`config.mk`:
```
export PLATFORM = asap7
export DESIGN_NAME = spi_word_port
export DESIGN_NICKNAME = d
export VERILOG_FILES = /design/src/rtl/spi_word_port.sv
export SDC_FILE = /design/constraint.sdc
export NUM_CORES = 1
export LEC_CHECK = 0
export ABC_AREA = 0
export BUFFER_PORTS_ARGS = -buffer_cell BUFx3_ASAP7_75t_R
export CORE_MARGIN = 1.5
export CORE_UTILIZATION = 45
export CORNER = TC
export CTS_BUF_LIST = BUFx2_ASAP7_75t_R
export CTS_CLUSTER_DIAMETER = 8
export CTS_CLUSTER_SIZE = 16
export DETAILED_ROUTE_END_ITERATION = 8
export PLACE_DENSITY = 0.75
export SLEW_MARGIN = 10
export SYNTH_ARGS = -nofsm -noshare
export SYNTH_HDL_FRONTEND = slang
export SYNTH_SLANG_ARGS = --single-unit
```
`constraint.sdc`:
```
# times in ps, capacitances in fF
create_clock -name clk -period 285 [get_ports clk]
set_input_delay 42.75 -clock clk [delete_from_list [all_inputs] [get_ports clk]]
set_output_delay 42.75 -clock clk [all_outputs]
set_load 0.5 [all_outputs]
```
`src/rtl/spi_word_port.sv`:
```
// spi_word_port
// Word-wide access adapter in front of a byte-wide SPI RAM controller.
// A 16-bit read or write request is split into two byte transactions
// (address A, then A+1) on the controller's start/busy handshake. Read bytes
// are reassembled little-endian: byte at A -> [7:0], byte at A+1 -> [15:8].
//
// Optional feature macro: SPI_WORD_PREFETCH_EN
//   When defined, every completed read is followed by a speculative fetch of
//   the next sequential word (A+2) into a one-word buffer. A later read that
//   hits the buffer completes one cycle after acceptance. Any write
//   invalidates the buffer.
//
// Ports
//   clk, rst_n          clock, synchronous active-low reset
//   req_addr/req_read/req_write/req_wdata   CPU request, sampled when ready=1
//   ready               idle and accepting a request
//   rsp_valid           one-cycle completion pulse
//   rsp_rdata           last read word, held until the next read completes
//   ram_addr/ram_wdata  registered byte address / write byte to controller
//   ram_start_read/ram_start_write  one-cycle start pulses
//   ram_rdata/ram_busy  controller read byte and busy flag
module spi_word_port #(
  parameter int ADDR_BITS = 16
) (
  input  logic                 clk,
  input  logic                 rst_n,
  input  logic [ADDR_BITS-1:0] req_addr,
  input  logic                 req_read,
  input  logic                 req_write,
  input  logic [15:0]          req_wdata,
  output logic                 ready,
  output logic                 rsp_valid,
  output logic [15:0]          rsp_rdata,
  output logic [ADDR_BITS-1:0] ram_addr,
  output logic [7:0]           ram_wdata,
  output logic                 ram_start_read,
  output logic                 ram_start_write,
  input  logic [7:0]           ram_rdata,
  input  logic                 ram_busy
);

  typedef enum logic [3:0] {
    IDLE,
    LO_ISSUE,
    LO_ARM,
    LO_WAIT,
    HI_ISSUE,
    HI_ARM,
    HI_WAIT,
    DONE
`ifdef SPI_WORD_PREFETCH_EN
    ,
    PF_LO_ISSUE,
    PF_LO_ARM,
    PF_LO_WAIT,
    PF_HI_ISSUE,
    PF_HI_ARM,
    PF_HI_WAIT
`endif
  } state_t;

  state_t               state, state_nxt;
  logic [ADDR_BITS-1:0] addr_q;
  logic [15:0]          wdata_q;
  logic                 op_wr;
  logic [7:0]           asm_lo;
  logic                 accept;
  logic                 pf_hit;

`ifdef SPI_WORD_PREFETCH_EN
  logic                 pf_valid;
  logic [ADDR_BITS-1:0] pf_addr;
  logic [15:0]          pf_data;
  logic [7:0]           pf_lo;

  // Writes never hit: they must reach the RAM and kill the buffer.
  assign pf_hit = pf_valid && !req_write && (req_addr == pf_addr);
`else
  assign pf_hit = 1'b0;
`endif

  // Outputs decoded from state are qualified by rst_n so nothing is
  // presented to the controller or the CPU during a reset cycle.
  assign ready     = rst_n && (state == IDLE);
  assign rsp_valid = rst_n && (state == DONE);
  assign accept    = ready && (req_read || req_write);

  always_comb begin
    ram_start_write = 1'b0;
    ram_start_read  = 1'b0;
    if (rst_n) begin
      if (state == LO_ISSUE || state == HI_ISSUE) begin
        ram_start_write = op_wr;
        ram_start_read  = !op_wr;
      end
`ifdef SPI_WORD_PREFETCH_EN
      if (state == PF_LO_ISSUE || state == PF_HI_ISSUE)
        ram_start_read = 1'b1;
`endif
    end
  end

  always_comb begin
    state_nxt = state;
    case (state)
      IDLE:     if (accept) state_nxt = pf_hit ? DONE : LO_ISSUE;
      LO_ISSUE: state_nxt = LO_ARM;
      // Controller raises busy only the cycle after start; skip one cycle
      // so a stale busy=0 is not mistaken for completion.
      LO_ARM:   state_nxt = LO_WAIT;
      LO_WAIT:  if (!ram_busy) state_nxt = HI_ISSUE;
      HI_ISSUE: state_nxt = HI_ARM;
      HI_ARM:   state_nxt = HI_WAIT;
      HI_WAIT:  if (!ram_busy) state_nxt = DONE;
`ifdef SPI_WORD_PREFETCH_EN
      DONE:        state_nxt = op_wr ? IDLE : PF_LO_ISSUE;
      PF_LO_ISSUE: state_nxt = PF_LO_ARM;
      PF_LO_ARM:   state_nxt = PF_LO_WAIT;
      PF_LO_WAIT:  if (!ram_busy) state_nxt = PF_HI_ISSUE;
      PF_HI_ISSUE: state_nxt = PF_HI_ARM;
      PF_HI_ARM:   state_nxt = PF_HI_WAIT;
      PF_HI_WAIT:  if (!ram_busy) state_nxt = IDLE;
`else
      DONE:     state_nxt = IDLE;
`endif
      default:  state_nxt = IDLE;
    endcase
  end

  always_ff @(posedge clk) begin
    if (!rst_n) begin
      state     <= IDLE;
      addr_q    <= '0;
      wdata_q   <= '0;
      op_wr     <= 1'b0;
      asm_lo    <= '0;
      rsp_rdata <= '0;
      ram_addr  <= '0;
      ram_wdata <= '0;
`ifdef SPI_WORD_PREFETCH_EN
      pf_valid  <= 1'b0;
      pf_addr   <= '0;
      pf_data   <= '0;
      pf_lo     <= '0;
`endif
    end else begin
      state <= state_nxt;
      case (state)
        IDLE: if (accept) begin
          addr_q    <= req_addr;
          wdata_q   <= req_wdata;
          op_wr     <= req_write;   // write wins when both are asserted
          ram_addr  <= req_addr;
          ram_wdata <= req_wdata[7:0];
`ifdef SPI_WORD_PREFETCH_EN
          if (req_write) pf_valid <= 1'b0;
          if (pf_hit)    rsp_rdata <= pf_data;
`endif
        end
        LO_WAIT: if (!ram_busy) begin
          if (!op_wr) asm_lo <= ram_rdata;
          ram_addr  <= addr_q + ADDR_BITS'(1);
          ram_wdata <= wdata_q[15:8];
        end
        // Response word becomes visible together with rsp_valid.
        HI_WAIT: if (!ram_busy && !op_wr) rsp_rdata <= {ram_rdata, asm_lo};
`ifdef SPI_WORD_PREFETCH_EN
        DONE: if (!op_wr) begin
          ram_addr <= addr_q + ADDR_BITS'(2);
          pf_addr  <= addr_q + ADDR_BITS'(2);
          pf_valid <= 1'b0;
        end
        PF_LO_WAIT: if (!ram_busy) begin
          pf_lo    <= ram_rdata;
          ram_addr <= pf_addr + ADDR_BITS'(1);
        end
        PF_HI_WAIT: if (!ram_busy) begin
          pf_data  <= {ram_rdata, pf_lo};
          pf_valid <= 1'b1;
        end
`endif
        default: ;
      endcase
    end
  end

endmodule

```
Word-level counts from Yosys, hierarchy flattened
Cells that the tools add are included.
{"block": "totals", "reg_bits": 85, "in_bits": 45, "elab_cells": 50, "out_inout_bits": 44}
{"block": "classes", "n_mux": 14, "add_sub_neg": 1, "n_bitwise": 2, "n_reduce_logical": 15, "n_eq_ne": 10}
{"operator": "$mux 16", "n": 2}
{"operator": "$pmux 16 s2", "n": 1}
{"operator": "$pmux 4 s7", "n": 1}
{"operator": "$add 16x1->16 const B", "n": 1}
{"operator": "$eq 4x3->1 const B", "n": 4}
{"operator": "$mux 8", "n": 2}
{"operator": "$pmux 8 s2", "n": 1}
{"operator": "$mux 4", "n": 3}
{"operator": "$reduce_and 3->1", "n": 3}
{"operator": "$eq 4x2->1 const B", "n": 2}
{"operator": "$ne 2x2->1 const B", "n": 3}
{"operator": "$eq 4x1->1 const B", "n": 1}
{"operator": "$logic_and 1x1->1", "n": 4}
{"operator": "$logic_not 4->1", "n": 1}
{"operator": "$mux 1", "n": 4}
{"operator": "$reduce_and 2->1", "n": 2}
{"operator": "$logic_not 1->1", "n": 2}
{"operator": "$logic_or 1x1->1", "n": 2}
{"operator": "$not 1->1", "n": 2}
{"operator": "$reduce_bool 2->1", "n": 1}

Depth between registers and ports, before layout
Gate-level depths: netlist of run 1.
{"block": "depth", "depth_word": 5, "mapped_depth": 9, "ltp_nobuf": 5}

Worst setup path before layout of run 1
OpenSTA, ideal clock, no wires.
{"block": "synth_path", "kind": "reg-to-reg", "startpoint": "reg state[1]", "endpoint": "reg asm_lo[5]", "synth_period_minus_slack_ps": 277.5, "t_required_ps": 264.9, "slack_ps": 7.5, "arrival_time_ps": 257.4, "n_path_buf": 2, "setup_time_ps": 20.1, "stages_incl_launch_ff": 8, "path_cell_list": "DFFHQNx1 NOR2x1 NAND2x1 OR3x1 BUFx2 BUFx2 NAND2x1 OA211x2"}
{"block": "synth_between", "elab_chain_len": 2}
{"element": "start: declaration", "line": "62", "text": "state_t state, state_nxt;"}
{"element": "start signal: assignment", "line": "147", "text": "state <= state_nxt;"}
{"element": "$eq 4x2->1", "line": "148", "text": "case (state)"}
{"element": "$reduce_and 3->1 (no source line)"}
{"element": "end signal: assignment", "line": "161", "text": "if (!op_wr) asm_lo <= ram_rdata;"}
{"element": "end: declaration", "line": "66", "text": "logic [7:0] asm_lo;"}
Every way passes these cells.
A chain may end at the register's enable or synchronous reset.

Worst setup path after layout of run 1
{"block": "layout_path", "startpoint": "reg state[0]", "endpoint": "reg ram_wdata[1]"}
{"block": "layout_between", "elab_chain_len": 5}
{"element": "$logic_not 4->1", "line": "84, 148"}
{"element": "$logic_and 1x1->1", "line": "84", "text": "assign ready = rst_n && (state == IDLE);"}
{"element": "$logic_and 1x1->1", "line": "86", "text": "assign accept = ready && (req_read || req_write);"}
{"element": "$ne 2x2->1 (no source line)"}
{"element": "$reduce_and 3->1 (no source line)"}
{"element": "end signal: assignment", "line": "154", "text": "ram_wdata <= req_wdata[7:0];"}
{"element": "end signal: assignment", "line": "163", "text": "ram_wdata <= wdata_q[15:8];"}
{"element": "end: declaration", "line": "35", "text": "output logic [7:0] ram_wdata,"}
Parallel ways exist; a longest one is shown, timed or not.

==> results.ini, run 1 <==
[global_routing]
grt_max_degree=71
grt_usage=0.0702
globalRoute.totalOverflow=0
grt_pass1_vias=3829
grt_pass1_wl_mm=1.80

[detailed_routing]
wl_per_cell_um=1.78
drt_iter0_drc=117
avgViaCountPerCell=6.53
drt_wl_total_mm=1.11
ant_nets=0
drtPass1Iterations=4
via_count=4079
drc_errors=0

[timing]
setup_viol=0
hold_viol_final=0
maxSlewViolCount=0
setup_tns_ps=0
skew_ps=7.69
fin_crit_sh=0.984
slew_headroom=0.734
fin_crit_ps=280
max_freq_mhz=3570
worst_pin_slew_ps=85.0
rsz0062_at_grt=yes

[setup_path]
cp.required_ps=335
crit_family=compound AO/OA/AOI/OAI gates
cp-end-kind=flop
path_buf_inv=1
crit_fanout=23
r2r_slack_ps=5
startpoint_type=flop
cpPeakStageDelay_ps=78
cpMaxStageDelayCell=DFFHQNx1
crit_chain=NOR2x2 -> BUFx6f -> AND2x2 -> AO21x2 -> OA211x2 -> AOI211x1
criticalPathCategory=reg2reg
arrival_ps=331

[synth]
ys_seq_elements=76
synth_cell_types=26
yosysSeqAreaShare=0.425
synth_area_um2=52.1
synth_fp_nets=458
yosys_warnings=1
synth_cells=413
syn_area_per_cell_um2=0.126

[layout]
antenna_cells=0
final_cell_mix=BUFx3 (105), INVx1 (78), DFFHQNx1 (76), OA211x2 (48), BUFx2 (46)
multiInputGateArea_um2=24.0
mostFrequentLayoutCell=BUFx3
drive_gt1_frac=0.448
fin_nets=587
fillCellCount=601
area_growth_pct=26.5
ff_latch_area_um2=22.2
final_core_utilization=0.583

[clock_tree]
root_buffer=BUFx2
cts-buffers-inserted=9
cts_tree=done
path_clk_slew_ps=43
cts.htree.levels=3
cts_max_path_buffers=2
clock_latency_ps=68
cts_num_sinks=76

[placed_design]
io_buffers=88
gp_congestion=0.515
dpl.hpwl_um=796

[pwr]
p_leak_uw=0.0635
power_density_nw_per_um2=10800
total_power_uw=714
ir_drop_uv=4660

[run_status]
status=finished clean

[die]
core_um2=113
initial_core_util=0.460
die_x_um=13.8
die_y_um=13.8
rows=39
die-area_um2=189
io_pins=89

[min_path]
hp-class=in2reg

[run]
drv_cap=0

==> flip-flops by register name, summed over array words and instances (netlist names) <==
register	flops
addr_q	16
wdata_q	8
ram_wdata	8
rsp_rdata	16
asm_lo	8
op_wr	1
ram_addr	16
state	3
==> cell usage after synthesis <==
master,n,area share
XNOR2x2,6,0.018
NOR2x1,3,0.0050
DFFHQNx1,76,0.43
OR2x2,2,0.0034
OAI21x1,7,0.016
AOI211x1,9,0.030
NAND2x1,39,0.065
INVx1,78,0.065
AND4x1,3,0.0059
OA211x2,48,0.11
AO21x1,34,0.057
BUFx3,4,0.0067
OR5x1,2,0.0045
AND4x2,1,0.0022
XNOR2x1,1,0.0034
AND2x2,5,0.0084
XOR2x2,2,0.0062
AO21x2,1,0.0020
AO221x1,7,0.020
OA21x2,14,0.027
AND3x1,28,0.047
BUFx6f,4,0.011
OR3x1,9,0.015
AO32x1,3,0.0067
BUFx2,23,0.032
OR4x1,4,0.0078
==> worst register-to-register path: stages (launching register included) <==
cell and delay (ps):
DFFHQNx1 78, NOR2x2 19, BUFx6f 22, AND2x2 24, AO21x2 50, OA211x2 57
AOI211x1 15
==> timing repair <==
action,CTS,global route
setup buffers,3,1
hold endpoints to repair,34,8
gates resized for setup,2,0
pin swaps,0,4
setup endpoints to repair,3,3
hold buffers,31,6
==> where the power goes <==
part / switching (uW) / internal (uW) / total, uW
Combinational: 77.0 / 99.1 / 176
Clock: 118 / 42.1 / 161
Sequential: 19.0 / 358 / 377
==> worst paths after layout <==
kind | to | from | depth (start not counted)
worst min register to register | ram_wdata[0]$_SDFFE_PN0P_ | ram_wdata[0]$_SDFFE_PN0P_ | 1
worst max-delay path | ram_wdata[1]$_SDFFE_PN0P_ | state[0]$_SDFFE_PN0P_ | 6
worst min-delay path | wdata_q[13]$_SDFFE_PN0P_ | req_wdata[13] | 3
worst max register to register | ram_wdata[1]$_SDFFE_PN0P_ | state[0]$_SDFFE_PN0P_ | 6
==> cell type report <==
| cell class | count | area share |
|---|---|---|
| Multi-Input combinational cell | 228 | 0.364 |
| Clock inverter | 7 | 0.00818 |
| Clock buffer | 9 | 0.00995 |
| Sequential cell | 76 | 0.336 |
| Timing Repair Buffer | 149 | 0.196 |
| Inverter | 78 | 0.0518 |
| Tap cell | 78 | 0.0345 |
==> metrics by stage <==
step / setup slack, ps / std cells / instance area (um^2) / hold slack [ps]
global route: -4.13 / 625 / 65.9 / 0.111
finish: 4.53 / 625 / 65.9 / 3.84
CTS: 1.36 / 618 / 65.3 / 0.0489
detailed placement: 9.59 / 568 / 61.5 / 58.5
global placement: 13.9 / 568 / 61.5 / 58.9
floorplan: 7.48 / 413 / 52.1 / 49.7
==> cell families after synthesis <==
family / after synthesis / synth area share
buffers and inverters: 109 / 0.116
DFF: 76 / 0.425
AOI/OAI and AO/OA: 123 / 0.266
and+or+nand+nor: 96 / 0.165
xor gates and xnor gates: 9 / 0.0280
==> layer usage <==
metal | track usage | wire (um) | vias up
M1 | - | - | 1649
M2 | 0.158 | 425 | 2130
M3 | 0.133 | 515 | 247
M4 | 0.0269 | 118 | 53
M5 | 0.0272 | 52 | 0
M6 | 0 | 0 | 0
M7 | 0 | 0 | -
(Power assumes the default switching activity.)
==> run 2: changes to the inputs <==
--- a/config.mk
+++ b/config.mk
@@ -14,8 +14,10 @@
 export CTS_CLUSTER_DIAMETER = 8
 export CTS_CLUSTER_SIZE = 16
 export DETAILED_ROUTE_END_ITERATION = 8
+export GPL_ROUTABILITY_DRIVEN = 0
 export PLACE_DENSITY = 0.75
 export SLEW_MARGIN = 10
 export SYNTH_ARGS = -nofsm -noshare
 export SYNTH_HDL_FRONTEND = slang
 export SYNTH_SLANG_ARGS = --single-unit
+export TNS_END_PERCENT = 10
==> constraint.sdc (replaced) <==
# times in ps, capacitances in fF
create_clock -name clk -period 285 [get_ports clk]
set_input_delay 14.25 -clock clk [delete_from_list [all_inputs] [get_ports clk]]
set_output_delay 14.25 -clock clk [all_outputs]
set_load 0.5 [all_outputs]
==> run 2 against run 1 <==
  * Critical path type unchanged
  * Critical endpoint is now ram_addr[10]$_SDFFE_PN0P_
  * Largest power group unchanged
  * Sequential share of layout area fell by 2.6 points
  * Sequential cell count did not move
  * Cell count rose by 13%
  * Combinational power rose by 17%
  * Register-to-register slack barely moved
  * Die area did not move
  * Highest routed layer unchanged
==> results.ini, run 2 (synthesized netlist as in run 1, its figures left out) <==
[run_status]
status=finished clean

[setup_path]
r2r-start=addr_q[5]$_SDFFE_PN0P_
cp.required_ps=349
crit_chain=OR4x1 -> OR5x1 -> XNOR2x1 -> AO32x1 -> OA211x2
arrival_ps=344
cpPeakStageDelay_ps=65
path_buf_inv=0
crit_fanout=4
startpoint_type=flop
r2r_slack_ps=5
criticalPathCategory=reg2reg
crit_family=simple AND/OR/NAND/NOR gates
cp-end-kind=flop
rr_endpoint=ram_addr[10]$_SDFFE_PN0P_
rr_worst_depth=5
cpMaxStageDelayCell=DFFHQNx1

[clock_tree]
path_clk_slew_ps=42
cts_num_sinks=76
cts.htree.levels=3
root_buffer=BUFx2
cts_tree=done
postCtsResizedCells=0
cts-buffers-inserted=9
cts_max_path_buffers=2
clock_latency_ps=69

[pwr]
intPower_uw=520
p_leak_uw=0.0686
p_comb_frac=0.277
ir_drop_uv=4750
power_frac_seq=0.505
clkPwrFrac=0.217
power_density_nw_per_um2=10400
swShare=0.301
switching_power_uw=224

[timing]
hold_viol_final=0
setup_viol=0
rsz0062_at_grt=no
setup_tns_ps=0
fin_crit_sh=0.983
worst_pin_slew_ps=182
skew_ps=8.19
slew_headroom=0.432
max_freq_mhz=3570
maxSlewViolCount=0
fin_ws_ps=4.84
fin_crit_ps=280

[detailed_routing]
drt_wl_total_mm=1.23
ant_nets=0
wl_m4_um=129
wl_m2_um=457
dr.max_layer_used=M5
drtPass1Iterations=4
drc_errors=0
via_count=4435
avgViaCountPerCell=6.30
route.m3.wl_um=587
wl_per_cell_um=1.74
drt_iter0_drc=129

[layout]
final_cell_mix=BUFx2 (126), BUFx3 (106), INVx1 (78), DFFHQNx1 (76), OA211x2 (48)
drive_gt1_frac=0.514
fin_nets=666
mostFrequentLayoutCell=BUFx2
antenna_cells=0
top_regs=addr_q x16, ram_addr x16, rsp_rdata x16
final_cell_count_no_fill=704
area_growth_pct=37.1

[die]
io_pins=89
die_x_um=13.8
core_um2=113
rows=39
initial_core_util=0.460
die_y_um=13.8
die-area_um2=189

[placed_design]
post-place-cells=569
pre_cts_ws_ps=5.65
io_buffers=88
dpl.hpwl_um=800

[global_routing]
grt_pass1_vias=4195
grt_pass1_wl_mm=1.92
grt_max_degree=71
grt_usage=0.0754
globalRoute.totalOverflow=0

[run]
drv_cap=0

[min_path]
min_path_cells=4
min_from=ram_rdata[1]
hold_end=rsp_rdata[9]$_SDFFE_PN0P_
hp-class=in2reg

==> run 2: area by class of cell <==
| cell class | count | area [um^2] |
|---|---|---|
| Multi-Input combinational cell | 229 | 24.0 |
| Clock buffer | 9 | 0.656 |
| Timing Repair Buffer | 227 | 18.4 |
| Fill cell | 542 | 41.7 |
| Inverter | 78 | 3.41 |
| Sequential cell | 76 | 22.2 |
| Clock inverter | 7 | 0.539 |
| Tap cell | 78 | 2.27 |
==> run 2: timing repair <==
action                     in CTS  in global routing
hold endpoints to repair       60                 16
pin swaps                       0                  0
hold buffers                  104                 13
setup buffers                   1                  0
gates cloned                    0                  1
setup endpoints to repair       8                  8
==> run 2: how the worst max path moves through the flow <==
| stage | from | end | slack, ps | depth (start not counted) |
|---|---|---|---|---|
| after detailed placement | state[0]$_SDFFE_PN0P_ | ram_wdata[6]$_SDFFE_PN0P_ | 6 | 5 |
| after floorplan | state[1]$_SDFFE_PN0P_ | asm_lo[5]$_SDFFE_PN0P_ | 7 | 7 |
| final | addr_q[5]$_SDFFE_PN0P_ | ram_addr[10]$_SDFFE_PN0P_ | 5 | 5 |
| after global placement | state[0]$_SDFFE_PN0P_ | ram_wdata[5]$_SDFFE_PN0P_ | 13 | 5 |
| after CTS | state[1]$_SDFFE_PN0P_ | ram_wdata[6]$_SDFFE_PN0P_ | 7 | 5 |
| after global routing | addr_q[5]$_SDFFE_PN0P_ | ram_addr[10]$_SDFFE_PN0P_ | 0.6 | 5 |
==> run 2: metal layers <==
metal  track usage  up-vias
M7               0        -
M6               0        0
M5          0.0265        0
M4          0.0275       54
M3           0.147      260
M2           0.168     2312
M1               -     1809
==> run 2: worst register-to-register path: stages, from the launching register on <==
cell and delay (ps):
DFFHQNx1 65, OR4x1 49, OR5x1 65, XNOR2x1 28, AO32x1 33, OA211x2 36
==> run 2: metrics by stage <==
step | total power (uW) | util | area, um^2 | hold slack (ps)
2_1_floorplan | 505 | - | 52.1 | 21.2
3_3_place_gp | 556 | 0.544 | 61.5 | 37.8
3_5_place_dp | 558 | 0.544 | 61.5 | 37.9
4_1_cts | 741 | 0.622 | 70.4 | 0.200
5_1_grt | 767 | 0.631 | 71.4 | 0.499
6_report | 744 | 0.631 | 71.4 | 6.78
==> run 2: power by group through the flow <==
stage               combinational (uW)  clock, uW  sequential [uW]
detailed placement                 167          0              391
floorplan                          114          0              392
global route                       216        173              378
global placement                   166          0              390
finish                             206        162              376
CTS                                202        163              376
==> run 3: changes to the inputs <==
--- a/config.mk
+++ b/config.mk
@@ -15,7 +15,7 @@
 export CTS_CLUSTER_SIZE = 16
 export DETAILED_ROUTE_END_ITERATION = 8
 export GPL_ROUTABILITY_DRIVEN = 0
-export PLACE_DENSITY = 0.75
+export PLACE_DENSITY = 0.81
 export SLEW_MARGIN = 10
 export SYNTH_ARGS = -nofsm -noshare
 export SYNTH_HDL_FRONTEND = slang
==> run 3 against run 2 <==
  * Sequential share of layout area grew 0.58 points
  * Routed wire length rose by 2.9%
  * Utilization decreased by 1.2 points
  * Critical path depth unchanged
  * Critical path type unchanged
  * Sequential cell count is the same
  * Via count up 2.3%
  * Combinational power shrank 3%
  * Design area decreased by 1.8%
==> results.ini, run 3 (synthesized netlist as in run 1, its figures left out) <==
[die]
io_pins=89
die-area_um2=189
initial_core_util=0.460
core_um2=113
rows=39
die_x_um=13.8
die_y_um=13.8

[detailed_routing]
wl_per_cell_um=1.83
drc_errors=0
drt_wl_total_mm=1.26
drt_iter0_drc=110
via_count=4535
avgViaCountPerCell=6.59
drtPass1Iterations=4
ant_nets=0

[layout]
final_cell_mix=BUFx2 (116), BUFx3 (105), INVx1 (78), DFFHQNx1 (76), OA211x2 (48)
drive_gt1_frac=0.502
final_cell_count_no_fill=688
final_core_utilization=0.620
area_growth_pct=34.6
fin_nets=651
mostFrequentLayoutCell=BUFx2
antenna_cells=0
top_regs=addr_q x16, ram_addr x16, rsp_rdata x16

[run]
drv_cap=0

[timing]
setup_tns_ps=0
max_freq_mhz=3550
setup_viol=0
maxSlewViolCount=0
slew_headroom=0.526
fin_crit_sh=0.988
hold_viol_final=0
rsz0062_at_grt=no
worst_pin_slew_ps=152
fin_crit_ps=282
skew_ps=5.59

[placed_design]
dpl.hpwl_um=808
post-place-cells=567
io_buffers=88

[setup_path]
arrival_ps=343
crit_chain=OR4x1 -> OR5x1 -> XNOR2x1 -> AO32x1 -> OA211x2
crit_fanout=5
crit_family=simple AND/OR/NAND/NOR gates
criticalPathCategory=reg2reg
path_buf_inv=0
startpoint_type=flop
cp.required_ps=346
cpMaxStageDelayCell=DFFHQNx1
cpPeakStageDelay_ps=72
cp-end-kind=flop

[pwr]
ir_drop_uv=3770
switching_power_uw=208
swShare=0.286
clkPwrFrac=0.205
p_leak_uw=0.0670
p_comb_frac=0.275
intPower_uw=519
power_frac_seq=0.521
power_density_nw_per_um2=10400

[global_routing]
grt_pass1_wl_mm=1.98
grt_pass1_vias=4177
globalRoute.totalOverflow=0
grt_usage=0.0783
grt_max_degree=71

[clock_tree]
cts_num_sinks=76
root_buffer=BUFx2
cts_tree=done
cts.htree.levels=3
cts_max_path_buffers=2
postCtsResizedCells=0
path_clk_slew_ps=36
cts-buffers-inserted=9
clock_latency_ps=64

[run_status]
status=finished clean

[min_path]
hp-class=in2reg

run 3: worst min-delay path, stage by stage:
cell,delay (ps)
BUFx2,15
BUFx3,16
NAND2x1,10
OA211x2,23
AOI211x1,9
run 3: final timing paths:
kind,from,endpoint,slack [ps],cells past startpoint
worst max-delay path,addr_q[1]$_SDFFE_PN0P_,ram_addr[10]$_SDFFE_PN0P_,3,5
worst min-delay path,req_wdata[2],ram_wdata[2]$_SDFFE_PN0P_,6,5
worst max register to register,addr_q[1]$_SDFFE_PN0P_,ram_addr[10]$_SDFFE_PN0P_,3,5
worst min register to register,ram_wdata[1]$_SDFFE_PN0P_,ram_wdata[1]$_SDFFE_PN0P_,59,1
run 3: layer usage:
| layer | wire length, um | vias to the layer above | GRT usage |
|---|---|---|---|
| M6 | 0 | 0 | 0 |
| M3 | 631 | 304 | 0.164 |
| M4 | 131 | 58 | 0.0265 |
| M7 | 0 | - | 0 |
| M2 | 453 | 2396 | 0.164 |
| M1 | - | 1777 | - |
| M5 | 45 | 0 | 0.0265 |
run 3: power groups by stage:
| stage | Clock, uW | Sequential, uW | Combinational [uW] |
|---|---|---|---|
| after floorplan | 0 | 392 | 114 |
| after global placement | 0 | 392 | 162 |
| after detailed placement | 0 | 392 | 164 |
| after CTS | 151 | 378 | 195 |
| after global routing | 161 | 380 | 209 |
| final | 149 | 379 | 200 |
run 3: repair_timing:
| action | in CTS | in global routing |
|---|---|---|
| hold buffers | 99 | 5 |
| setup buffers | 0 | 1 |
| endpoints found under the hold margin | 56 | 5 |
| endpoints found under the setup margin | 0 | 12 |
run 3: through the flow:
step	hold WS [ps]	instance area (um^2)	worst slack [ps]	power (uW)
floorplan	21.2	52.1	7.48	505
global placement	37.7	61.3	8.09	554
detailed placement	38.1	61.3	5.94	556
CTS	0.267	69.6	1.24	725
global route	0.770	70.1	1.14	750
finish	6.06	70.1	3.47	727
run 3: final cells by class:
| cell class | count | area, um^2 |
|---|---|---|
| Fill cell | 559 | 43.0 |
| Clock inverter | 3 | 0.190 |
| Timing Repair Buffer | 212 | 17.2 |
| Multi-Input combinational cell | 229 | 24.0 |
| Sequential cell | 76 | 22.2 |
| Tap cell | 78 | 2.27 |
| Clock buffer | 12 | 0.875 |
| Inverter | 78 | 3.41 |
